==> src/rtl/hamming_128_encoder.sv <==
// Registered Hamming(7,4) encoder: 128-bit word -> 32 packed 7-bit codewords (224 bits).
// Optional error injection on the registered word when HAMMING_ERR_INJECT_EN is defined.
module hamming_128_encoder (
  input  logic         clk,
  input  logic         rst,
  input  logic         enable,
  input  logic [127:0] data_in,
`ifdef HAMMING_ERR_INJECT_EN
  input  logic         inj_en,
  input  logic [7:0]   inj_pos,
`endif
  output logic [223:0] encoded_data,
  output logic         encoded_valid
);

  logic [223:0] code_word;
  logic [223:0] flip_mask;

  // Each slice emits c[6:0] = {d3, d2, d1, p4, d0, p2, p1}, i.e. classic positions 7..1.
  always_comb begin
    code_word = '0;
    for (int i = 0; i < 32; i++) begin
      logic [3:0] d;
      d = data_in[4*i +: 4];
      code_word[7*i +: 7] = {d[3], d[2], d[1],
                             d[1] ^ d[2] ^ d[3],
                             d[0],
                             d[0] ^ d[2] ^ d[3],
                             d[0] ^ d[1] ^ d[3]};
    end
  end

`ifdef HAMMING_ERR_INJECT_EN
  // Positions 224..255 match no bit, so out-of-range requests flip nothing.
  always_comb begin
    flip_mask = '0;
    for (int j = 0; j < 224; j++) begin
      flip_mask[j] = inj_en && (inj_pos == 8'(j));
    end
  end
`else
  assign flip_mask = '0;
`endif

  always_ff @(posedge clk or posedge rst) begin
    if (rst) begin
      encoded_data  <= '0;
      encoded_valid <= 1'b0;
    end else begin
      encoded_valid <= enable;
      if (enable) begin
        encoded_data <= code_word ^ flip_mask;
      end
    end
  end

endmodule

==> config.mk <==
export PLATFORM = asap7
export DESIGN_NAME = hamming_128_encoder
export DESIGN_NICKNAME = d
export VERILOG_FILES = /design/src/rtl/hamming_128_encoder.sv
export SDC_FILE = /design/constraint.sdc
export NUM_CORES = 1
export LEC_CHECK = 0
export BUFFER_PORTS_ARGS = -buffer_cell BUFx2_ASAP7_75t_R
export CAP_MARGIN = 15
export CORE_MARGIN = 2
export CORE_UTILIZATION = 59
export CORNER = WC
export CTS_CLUSTER_DIAMETER = 50
export DETAILED_ROUTE_END_ITERATION = 6
export PLACE_DENSITY = 0.84
export SETUP_SLACK_MARGIN = 40.0
export SYNTH_ARGS = -nofsm -noshare
export SYNTH_HDL_FRONTEND = slang
export SYNTH_SLANG_ARGS = --single-unit
==> constraint.sdc <==
# times in ps, capacitances in fF
create_clock -name clk -period 3390 [get_ports clk]
set_input_delay 1017 -clock clk [delete_from_list [all_inputs] [get_ports clk]]
set_output_delay 1017 -clock clk [all_outputs]
set_load 2 [all_outputs]
==> results of run 1 <==
[worst min-delay path by stage]
stage | start | to | slack, ps | cells after the start
6_report | encoded_data[79] | encoded_data[79] | 105 | 2
5_1_grt | encoded_data[39] | encoded_data[39] | 107 | 2
4_1_cts | encoded_data[205] | encoded_data[205] | 105 | 2
3_5_place_dp | encoded_data[205] | encoded_data[205] | 105 | 2
3_3_place_gp | encoded_data[173] | encoded_data[173] | 105 | 2
2_1_floorplan | encoded_data[101] | encoded_data[101] | 104 | 2
[cells in the mapped netlist, drive strengths merged]
library cell / number
INV: 354
DFFASRHQN: 225
NAND2: 128
OA21: 128
XNOR2: 128
AO21: 96
NOR2: 96
BUF: 50
XOR2: 32
TIEHI: 1
[worst max-delay path, stage by stage]
cell    delay, ps
BUFx8          79
BUFx5         156
BUFx2         155
BUFx5         153
OA21x2         73
[power groups by stage]
stage          Clock (uW)  Sequential [uW]  Combinational [uW]
5_1_grt              50.4             65.6                50.3
3_3_place_gp            0             66.0                47.4
6_report             47.6             65.1                47.7
4_1_cts              48.2             65.2                48.2
2_1_floorplan           0             66.4                34.0
3_5_place_dp            0             66.2                48.0
[per-stage QoR]
stage,total power (uW),instances,cell area [um^2]
2_1_floorplan,100,1462,183
3_3_place_gp,113,1898,208
3_5_place_dp,114,1898,208
4_1_cts,162,1943,214
5_1_grt,166,1943,214
6_report,160,1943,214
[sequential cells by signal, indices dropped and copies added, names as in the netlist]
signal         flops
encoded_data     224
encoded_valid      1
[cell type report]
class | count | area share [%]
timing repair buffer | 362 | 12.5
inverter | 354 | 7.25
tie | 225 | 4.60
clock inverter | 1 | 0.0477
sequential | 225 | 39.8
tap | 124 | 1.69
multi-input combinational | 608 | 31.2
clock buffer | 44 | 2.93
[cell families after synthesis]
kind of cell | Yosys count | share of synthesized area, %
buffers and inverters | 404 | 12.4
DFF | 225 | 49.2
AOI/OAI and AO/OA | 224 | 12.4
and+or+nand+nor | 224 | 11.3
xor gates and xnor gates | 160 | 14.8
other | 1 | 0.0252
[metal layers]
layer / vias to the layer above / GRT usage, %
M5: 2 / 4.34
M7: - / 0
M2: 6110 / 18.8
M6: 0 / 0
M1: 4453 / -
M4: 253 / 5.59
M3: 784 / 20.0
==> flow_metrics.py, run 1 <==
metrics = {
    "run_status": {
        "status": "complete, no violations",
    },
    "synthesis": {
        "syn_avg_cell_area_um2": 0.140,
        "ys_seq_elements": 225,
        "postSynthCellCount": 1238,
        "synth_area_leaders": "DFFASRHQNx1 49%, XNOR2x2 12%, INVx1 8.9%, OA21x2 7.5%, NAND2x1 6.5%",
        "synth-seq-area-share_pct": 49.2,
        "yosys.area.top_type": "DFFASRHQNx1",
        "synth_cell_types": 13,
        "yosysWarningCount": 1,
        "netlist_area_um2": 173,
        "synth_top_area_share_pct": 49.2,
    },
    "power_and_ir_drop": {
        "p_sw_uw": 48.1,
        "combinationalPowerShare_pct": 29.7,
        "pwr-share-clk_pct": 29.7,
        "p_leak_uw": 1.85,
        "power_frac_seq_pct": 40.6,
        "ir_drop_v": 0.000403,
        "pwr_density_cell_mw_per_mm2": 750,
        "p_sw_share_pct": 30.0,
        "internal_power_uw": 111,
    },
    "finish": {
        "insertedDiodeCount": 0,
        "syn_to_final_growth_pct": 23.4,
        "multi_input_area_um2": 66.7,
        "nFillCells": 1438,
        "final_common_cell": "BUFx2",
        "drive_above_1_share_pct": 38.3,
        "layout_common_cells": "367 x BUFx2, 353 x INVx1, 225 x DFFASRHQNx1, 225 x TIEHIx1",
        "regArea_um2": 85.3,
        "nets": 1935,
        "post-route-util_pct": 75.0,
    },
    "placed_design": {
        "hpwl_um": 3000,
        "port_buffers": 355,
        "place_congestion": 0.583,
        "place_ws_ps": 1672,
    },
    "setup_path": {
        "end_kind": "register",
        "cp.required_ps": 3494,
        "reg2reg_slack_ps": 3204,
        "startpoint": "enable",
        "arrival_ps": 1733,
        "endpoint": "encoded_data[179]",
        "r2r_start": "encoded_data[119]",
        "crit_type": "input port to register",
        "worst-path-max-fanout": 104,
        "regToRegEndpoint": "encoded_data[119]",
        "cp-start-kind": "input port",
        "worstRegToRegCells": 2,
    },
    "timing": {
        "setup_viol": 0,
        "setup-tns-final_ps": 0,
        "setup_ws_ps": 1761,
        "worst_slew_pin_slew_ps": 276,
        "finalCriticalPeriod_ps": 1629,
        "rsz0062_at_grt": "no",
        "max_slew_margin_pct": 13.7,
        "hold_viol_final": 0,
        "holdWs_ps": 105,
        "fin_skew_ps": 0,
        "fin_crit_sh_pct": 48.1,
        "max_freq_mhz": 614,
        "drv_slew": 0,
    },
    "cts": {
        "tritoncts": "done",
        "hold_buffers": 0,
        "clock_latency_ps": 143,
        "root_buffer": "BUFx4",
        "path_clk_slew_ps": 23,
        "cts_num_sinks": 225,
        "postCtsResizedCells": 0,
        "cts_setup_buffers": 0,
        "cts_max_level": 1,
        "clockBufferDepth": 3,
        "cts_buffers": 28,
    },
    "route": {
        "wl_m4_um": 539,
        "wl_per_cell_um": 1.94,
        "num_vias": 11602,
        "drtPass1Iterations": 5,
        "drc": 0,
        "viasPerCell": 5.97,
        "m2_length_um": 1140,
        "drt_iter0_markers": 247,
        "routed-wl-m3_um": 1810,
        "ant_nets": 0,
        "wl_um": 3770,
    },
    "floorplan": {
        "die_y_um": 21.1,
        "die_x_um": 21.1,
        "core_um2": 286,
        "rows": 62,
        "initial_core_util_pct": 60.7,
        "io_pins": 356,
        "dieArea_um2": 447,
    },
    "global_route": {
        "track_usage_pct": 9.91,
        "grt_pass1_vias": 10789,
        "grt_max_degree": 105,
        "grt_remaining_overflow": 0,
        "grt_pass1_wl_um": 5800,
    },
    "flow_run": {
        "max_cap_viol_count": 0,
    },
    "worst_hold_path": {
        "hold_class": "register to register",
    },
}
Note: power is estimated with default switching activity, not from simulation.
==> run 2: changes to the inputs <==
ABC_AREA = 1   (was unset)
CORE_UTILIZATION = 49   (was 59)
PLACE_DENSITY = 0.75   (was 0.84)
clock period = 1400 ps   (was 3390 ps; I/O delays follow)
==> run 2 against run 1 <==
Against the previous run:
- utilization is 12 points lower
- first-iteration DRC count up 13%
- register-to-register slack got worse by 2000 ps
- worst hold slack worse by 7.8 ps
- wire length increased by 2.1%
- power rose to 2.5 times the previous value
- clock power increased to 2.9 times the previous value
- critical path type unchanged
- largest cell class unchanged
==> flow_metrics.py, run 2 <==
metrics = {
    "finish": {
        "syn_to_final_growth_pct": 25.7,
        "nets": 1876,
        "largest_reg_flops": 224,
        "reg_top3": "encoded_data (224), encoded_valid (1)",
        "layout_common_cells": "367 x BUFx2, 289 x INVx1, 225 x DFFASRHQNx1, 225 x TIEHIx1, 190 x NOR2x1",
        "final_cell_area_um2": 215,
        "drive_above_1_share_pct": 32.9,
        "final_common_cell": "BUFx2",
        "post-route-util_pct": 63.0,
        "insertedDiodeCount": 0,
        "final-instance-count-excl-fill": 1905,
        "nFillCells": 1809,
        "largest-register": "encoded_data",
    },
    "floorplan": {
        "rows": 68,
        "io_pins": 356,
        "core_um2": 341,
        "die_y_um": 22.7,
        "die_x_um": 22.7,
        "dieArea_um2": 514,
        "initial_core_util_pct": 50.1,
    },
    "placed_design": {
        "port_buffers": 355,
        "dpl.cell_count": 1849,
        "placed_area_um2": 207,
        "hpwl_um": 3060,
        "place_congestion": 0.572,
    },
    "synthesis": {
        "synth_xor_area_share_pct": 15.0,
        "synth.most_common_cell": "INVx1",
        "synth_top_area_share_pct": 49.9,
        "syn_avg_cell_area_um2": 0.146,
        "synth_cell_types": 15,
        "synth-seq-area-share_pct": 49.9,
        "yosys.area.top_type": "DFFASRHQNx1",
        "async_flop_share_pct": 100,
        "synth_commonest_cells": "290 x INVx1, 225 x DFFASRHQNx1, 190 x NOR2x1",
        "synth_comb_area_leader": "XOR/XNOR gates",
        "yosysWarningCount": 1,
        "netlist_area_um2": 171,
        "postSynthCellCount": 1174,
        "ys_seq_elements": 225,
        "synth-simple-area-share_pct": 11.5,
        "synthAdderAreaFrac_pct": 0,
        "synth_area_leaders": "DFFASRHQNx1 50%, XOR2x2 15%, NOR2x1 9.7%, INVx1 7.4%, AO21x1 6.5%",
        "synth_compound_area_share_pct": 13.1,
        "synth_ff_type": "DFFASRHQNx1",
    },
    "worst_hold_path": {
        "hold_depth": 3,
        "hold_end": "encoded_data[136]",
        "hp-start": "encoded_data[136]",
        "hold_class": "register to register",
    },
    "route": {
        "drc": 0,
        "drt_iter0_markers": 280,
        "num_vias": 11352,
        "viasPerCell": 5.96,
        "wl_um": 3850,
        "drtPass1Iterations": 4,
        "wl_per_cell_um": 2.02,
        "ant_nets": 0,
    },
    "timing": {
        "max_freq_mhz": 1230,
        "fin_skew_ps": 0,
        "worst_slew_pin_slew_ps": 253,
        "fin_crit_sh_pct": 58.0,
        "setup-tns-final_ps": 0,
        "max_slew_margin_pct": 21.0,
        "drv_slew": 0,
        "hold_viol_final": 0,
        "setup_viol": 0,
        "finalCriticalPeriod_ps": 813,
        "rsz0062_at_grt": "no",
    },
    "setup_path": {
        "cp-start-kind": "input port",
        "end_kind": "register",
        "cp.required_ps": 1503,
        "r2r_start": "encoded_data[91]",
        "crit_type": "input port to register",
        "reg2reg_slack_ps": 1201,
        "worstRegToRegCells": 3,
        "arrival_ps": 915,
        "worst-path-max-fanout": 86,
        "regToRegEndpoint": "encoded_data[91]",
    },
    "global_route": {
        "grt_pass1_vias": 10799,
        "grt_remaining_overflow": 0,
        "grt_pass1_wl_um": 5890,
        "grt_max_degree": 100,
        "track_usage_pct": 8.84,
    },
    "cts": {
        "cts_setup_buffers": 0,
        "clock_latency_ps": 146,
        "hold_buffers": 0,
        "postCtsResizedCells": 0,
        "clockBufferDepth": 3,
        "cts_num_sinks": 225,
        "tritoncts": "done",
        "root_buffer": "BUFx4",
        "cts_buffers": 30,
        "cts_max_level": 1,
        "path_clk_slew_ps": 23,
    },
    "power_and_ir_drop": {
        "pwr_density_cell_mw_per_mm2": 1900,
        "ir_drop_v": 0.000638,
        "p_leak_uw": 1.87,
    },
    "run_status": {
        "status": "complete, no violations",
    },
    "flow_run": {
        "max_cap_viol_count": 0,
    },
}
==> run 2: changes by cell type after synthesis, moves of 5 or more <==
cell / previous run / this run
NAND2x1: 128 / 34
BUFx2: 0 / 14
OA21x2: 128 / 0
XOR2x2: 32 / 160
BUFx3: 26 / 15
XNOR2x2: 128 / 0
BUFx6f: 20 / 15
INVx1: 354 / 290
AO21x1: 96 / 128
AOI21x1: 0 / 62
NOR2x1: 96 / 190
OAI21x1: 0 / 34
==> run 2: how the worst max path moves through the flow <==
stage	start	endpoint	slack, ps	cells after the start
CTS	enable	encoded_data[84]	605	5
global route	enable	encoded_data[84]	584	5
global placement	enable	encoded_data[87]	464	5
detailed placement	enable	encoded_data[70]	453	5
floorplan	rst	encoded_data[0]	449	1
finish	enable	encoded_data[70]	587	5
==> run 2: metal layers <==
layer	routed length, um	track usage (%)
M2	1220	16.8
M3	1790	17.6
M4	519	5.19
M5	322	4.00
M6	0	0
M7	0	0
==> run 2: where the power goes <==
part           switching [uW]  total [uW]  internal [uW]
Sequential               8.60         153            144
Combinational            61.7         115           51.7
Clock                    53.8         140           86.4
==> run 2: area by class of cell <==
| cell class | instances | area, um^2 | share of cell area (%) |
|---|---|---|---|
| tap | 136 | 3.97 | 1.85 |
| multi-input combinational | 608 | 67.7 | 31.5 |
| tie | 225 | 9.84 | 4.58 |
| clock inverter | 1 | 0.102 | 0.0475 |
| sequential | 225 | 85.3 | 39.7 |
| inverter | 291 | 12.9 | 5.98 |
| clock buffer | 55 | 8.27 | 3.85 |
| timing repair buffer | 364 | 26.9 | 12.5 |
==> run 2: critical path: stages <==
cell and delay (ps):
BUFx8 81, BUFx3 139, BUFx3 141, NOR2x1 61, AOI21x1 29
==> run 2: kinds of logic (layout without fill, tap and decap cells) <==
kind of cell / after synthesis / in the layout
AO/OA/AOI/OAI: 224 / 224
AND/OR/NAND/NOR: 224 / 224
other: 1 / 225
buffers and inverters: 340 / 711
XOR/XNOR: 160 / 160
flip-flops: 225 / 225
==> run 2: stage by stage <==
| stage | total power, uW | hold slack [ps] | setup WS, ps |
|---|---|---|---|
| finish | 408 | 97.5 | 587 |
| global route | 423 | 103 | 584 |
| CTS | 411 | 99.2 | 605 |
| detailed placement | 271 | 98.6 | 453 |
| global placement | 270 | 98.5 | 464 |
| floorplan | 236 | 103 | 449 |
==> run 3: changes to the inputs <==
CORE_UTILIZATION = 54   (was 49)
PLACE_DENSITY = 0.78   (was 0.75)
clock period = 800 ps   (was 1400 ps; I/O delays follow)
==> run 3 against run 2 <==
Against the previous run:
- register-to-register slack got worse by 600 ps
- die area fell by 7.7%
- combinational power is 74% higher
- worst setup slack worse by 340 ps
- clock power up 63%
- largest power group unchanged
- first-iteration DRC count is 13% higher
- cell area shrank 0.35%
- via count is 0.73% lower
- sequential power increased by 75%
- global-route usage rose by 0.62 points
==> flow_metrics.py, run 3 (same netlist as run 2, synthesis figures left out) <==
metrics = {
    "finish": {
        "largest_reg_flops": 224,
        "regArea_um2": 85.3,
        "final_common_cell": "BUFx2",
        "syn_to_final_growth_pct": 25.2,
        "layout_common_cells": "365 x BUFx2, 289 x INVx1, 225 x DFFASRHQNx1, 225 x TIEHIx1, 190 x NOR2x1",
        "reg_top3": "encoded_data (224), encoded_valid (1)",
        "multi_input_area_um2": 67.7,
        "insertedDiodeCount": 0,
        "drive_above_1_share_pct": 32.7,
        "nets": 1875,
        "largest-register": "encoded_data",
        "nFillCells": 1651,
        "final-instance-count-excl-fill": 1894,
    },
    "timing": {
        "fin_skew_ps": 0,
        "setup-tns-final_ps": 0,
        "setup_viol": 0,
        "max_slew_margin_pct": 10.9,
        "drv_slew": 0,
        "max_freq_mhz": 1810,
        "fin_crit_sh_pct": 69.1,
        "rsz0062_at_grt": "no",
        "worst_slew_pin_slew_ps": 285,
        "finalCriticalPeriod_ps": 553,
        "hold_viol_final": 0,
    },
    "setup_path": {
        "startpoint": "encoded_data[26]",
        "crit_type": "register to output port",
        "worst-path-max-fanout": 2,
        "end_kind": "output port",
        "r2r_start": "encoded_data[119]",
        "cp.required_ps": 560,
        "arrival_ps": 313,
        "cp-start-kind": "register",
    },
    "cts": {
        "clock_latency_ps": 143,
        "cts_setup_buffers": 0,
        "cts_num_sinks": 225,
        "cts_buffers": 28,
        "hold_buffers": 0,
        "clockBufferDepth": 3,
        "postCtsResizedCells": 0,
        "path_clk_slew_ps": 25,
        "cts_max_level": 1,
        "tritoncts": "done",
        "root_buffer": "BUFx4",
    },
    "run_status": {
        "status": "complete, no violations",
    },
    "placed_design": {
        "dpl.cell_count": 1844,
        "hpwl_um": 3020,
        "port_buffers": 355,
        "place_congestion": 0.587,
    },
    "floorplan": {
        "io_pins": 356,
        "core_um2": 311,
        "initial_core_util_pct": 55.0,
        "die_y_um": 21.8,
        "rows": 65,
        "die_x_um": 21.8,
        "dieArea_um2": 475,
    },
    "global_route": {
        "grt_pass1_vias": 10636,
        "grt_max_degree": 88,
        "track_usage_pct": 9.46,
        "grt_remaining_overflow": 0,
        "grt_pass1_wl_um": 5890,
    },
    "route": {
        "wl_per_cell_um": 2.00,
        "num_vias": 11269,
        "ant_nets": 0,
        "viasPerCell": 5.95,
        "wl_um": 3790,
        "drt_iter0_markers": 315,
        "drtPass1Iterations": 4,
        "drc": 0,
    },
    "power_and_ir_drop": {
        "p_leak_uw": 1.86,
        "pwr_density_cell_mw_per_mm2": 3250,
        "ir_drop_v": 0.00119,
    },
    "worst_hold_path": {
        "hold_class": "register to register",
        "hp-start": "encoded_data[101]",
    },
    "flow_run": {
        "max_cap_viol_count": 0,
    },
}
==> run 3: changes by cell type in the layout (fill, tap and decap cells not counted), sizes merged <==
| cell | delta |
|---|---|
| BUF | -5 |
==> run 3: routing by layer <==
metal  vias to the layer above  wire length, um  GRT usage [%]
M2                        5928             1180           18.3
M1                        4338                -              -
M7                           -                0              0
M5                           0              311           4.33
M4                         251              556           5.81
M3                         752             1740           18.3
M6                           0                0              0
==> run 3: metrics by stage <==
step                worst slack [ps]  total power (uW)  utilization [%]  hold slack (ps)  area, um^2
finish                           247               695             68.9             98.7         214
global placement                 219               471             66.5             98.4         207
global route                     227               722             68.9              103         214
CTS                              238               701             68.9             99.7         214
floorplan                        215               412                -              103         181
detailed placement               216               474             66.5             98.9         207
==> run 3: worst paths after layout <==
| kind | slack, ps | cells past startpoint | endpoint |
|---|---|---|---|
| worst max register to register | 601 | 3 | encoded_data[119] |
| max in group asynchronous | 441 | 3 | encoded_data[162] |
| worst min register to register | 99 | 3 | encoded_data[101] |
| min in group asynchronous | 123 | 2 | encoded_data[82] |
| worst min-delay path | 99 | 3 | encoded_data[101] |
| worst max-delay path | 247 | 2 | encoded_data[26] |
==> run 3: layout make-up <==
cell class | count | area share [%]
clock buffers | 49 | 3.49
clock inverters | 1 | 0.0409
inverters | 291 | 6.04
multi-input cells | 608 | 31.6
flip-flops and latches | 225 | 39.8
well taps | 130 | 1.77
tie cells | 225 | 4.60
repair buffers | 365 | 12.6
==> run 3: critical path: stages (launching register included) <==
cell and delay (ps):
DFFASRHQNx1 101, INVx1 29, BUFx2 39
==> run 3: where the power goes <==
part	switching (uW)	total [uW]	internal, uW
logic	108	200	90.7
clock network	91.3	228	137
registers	14.9	267	252
total	214	695	479
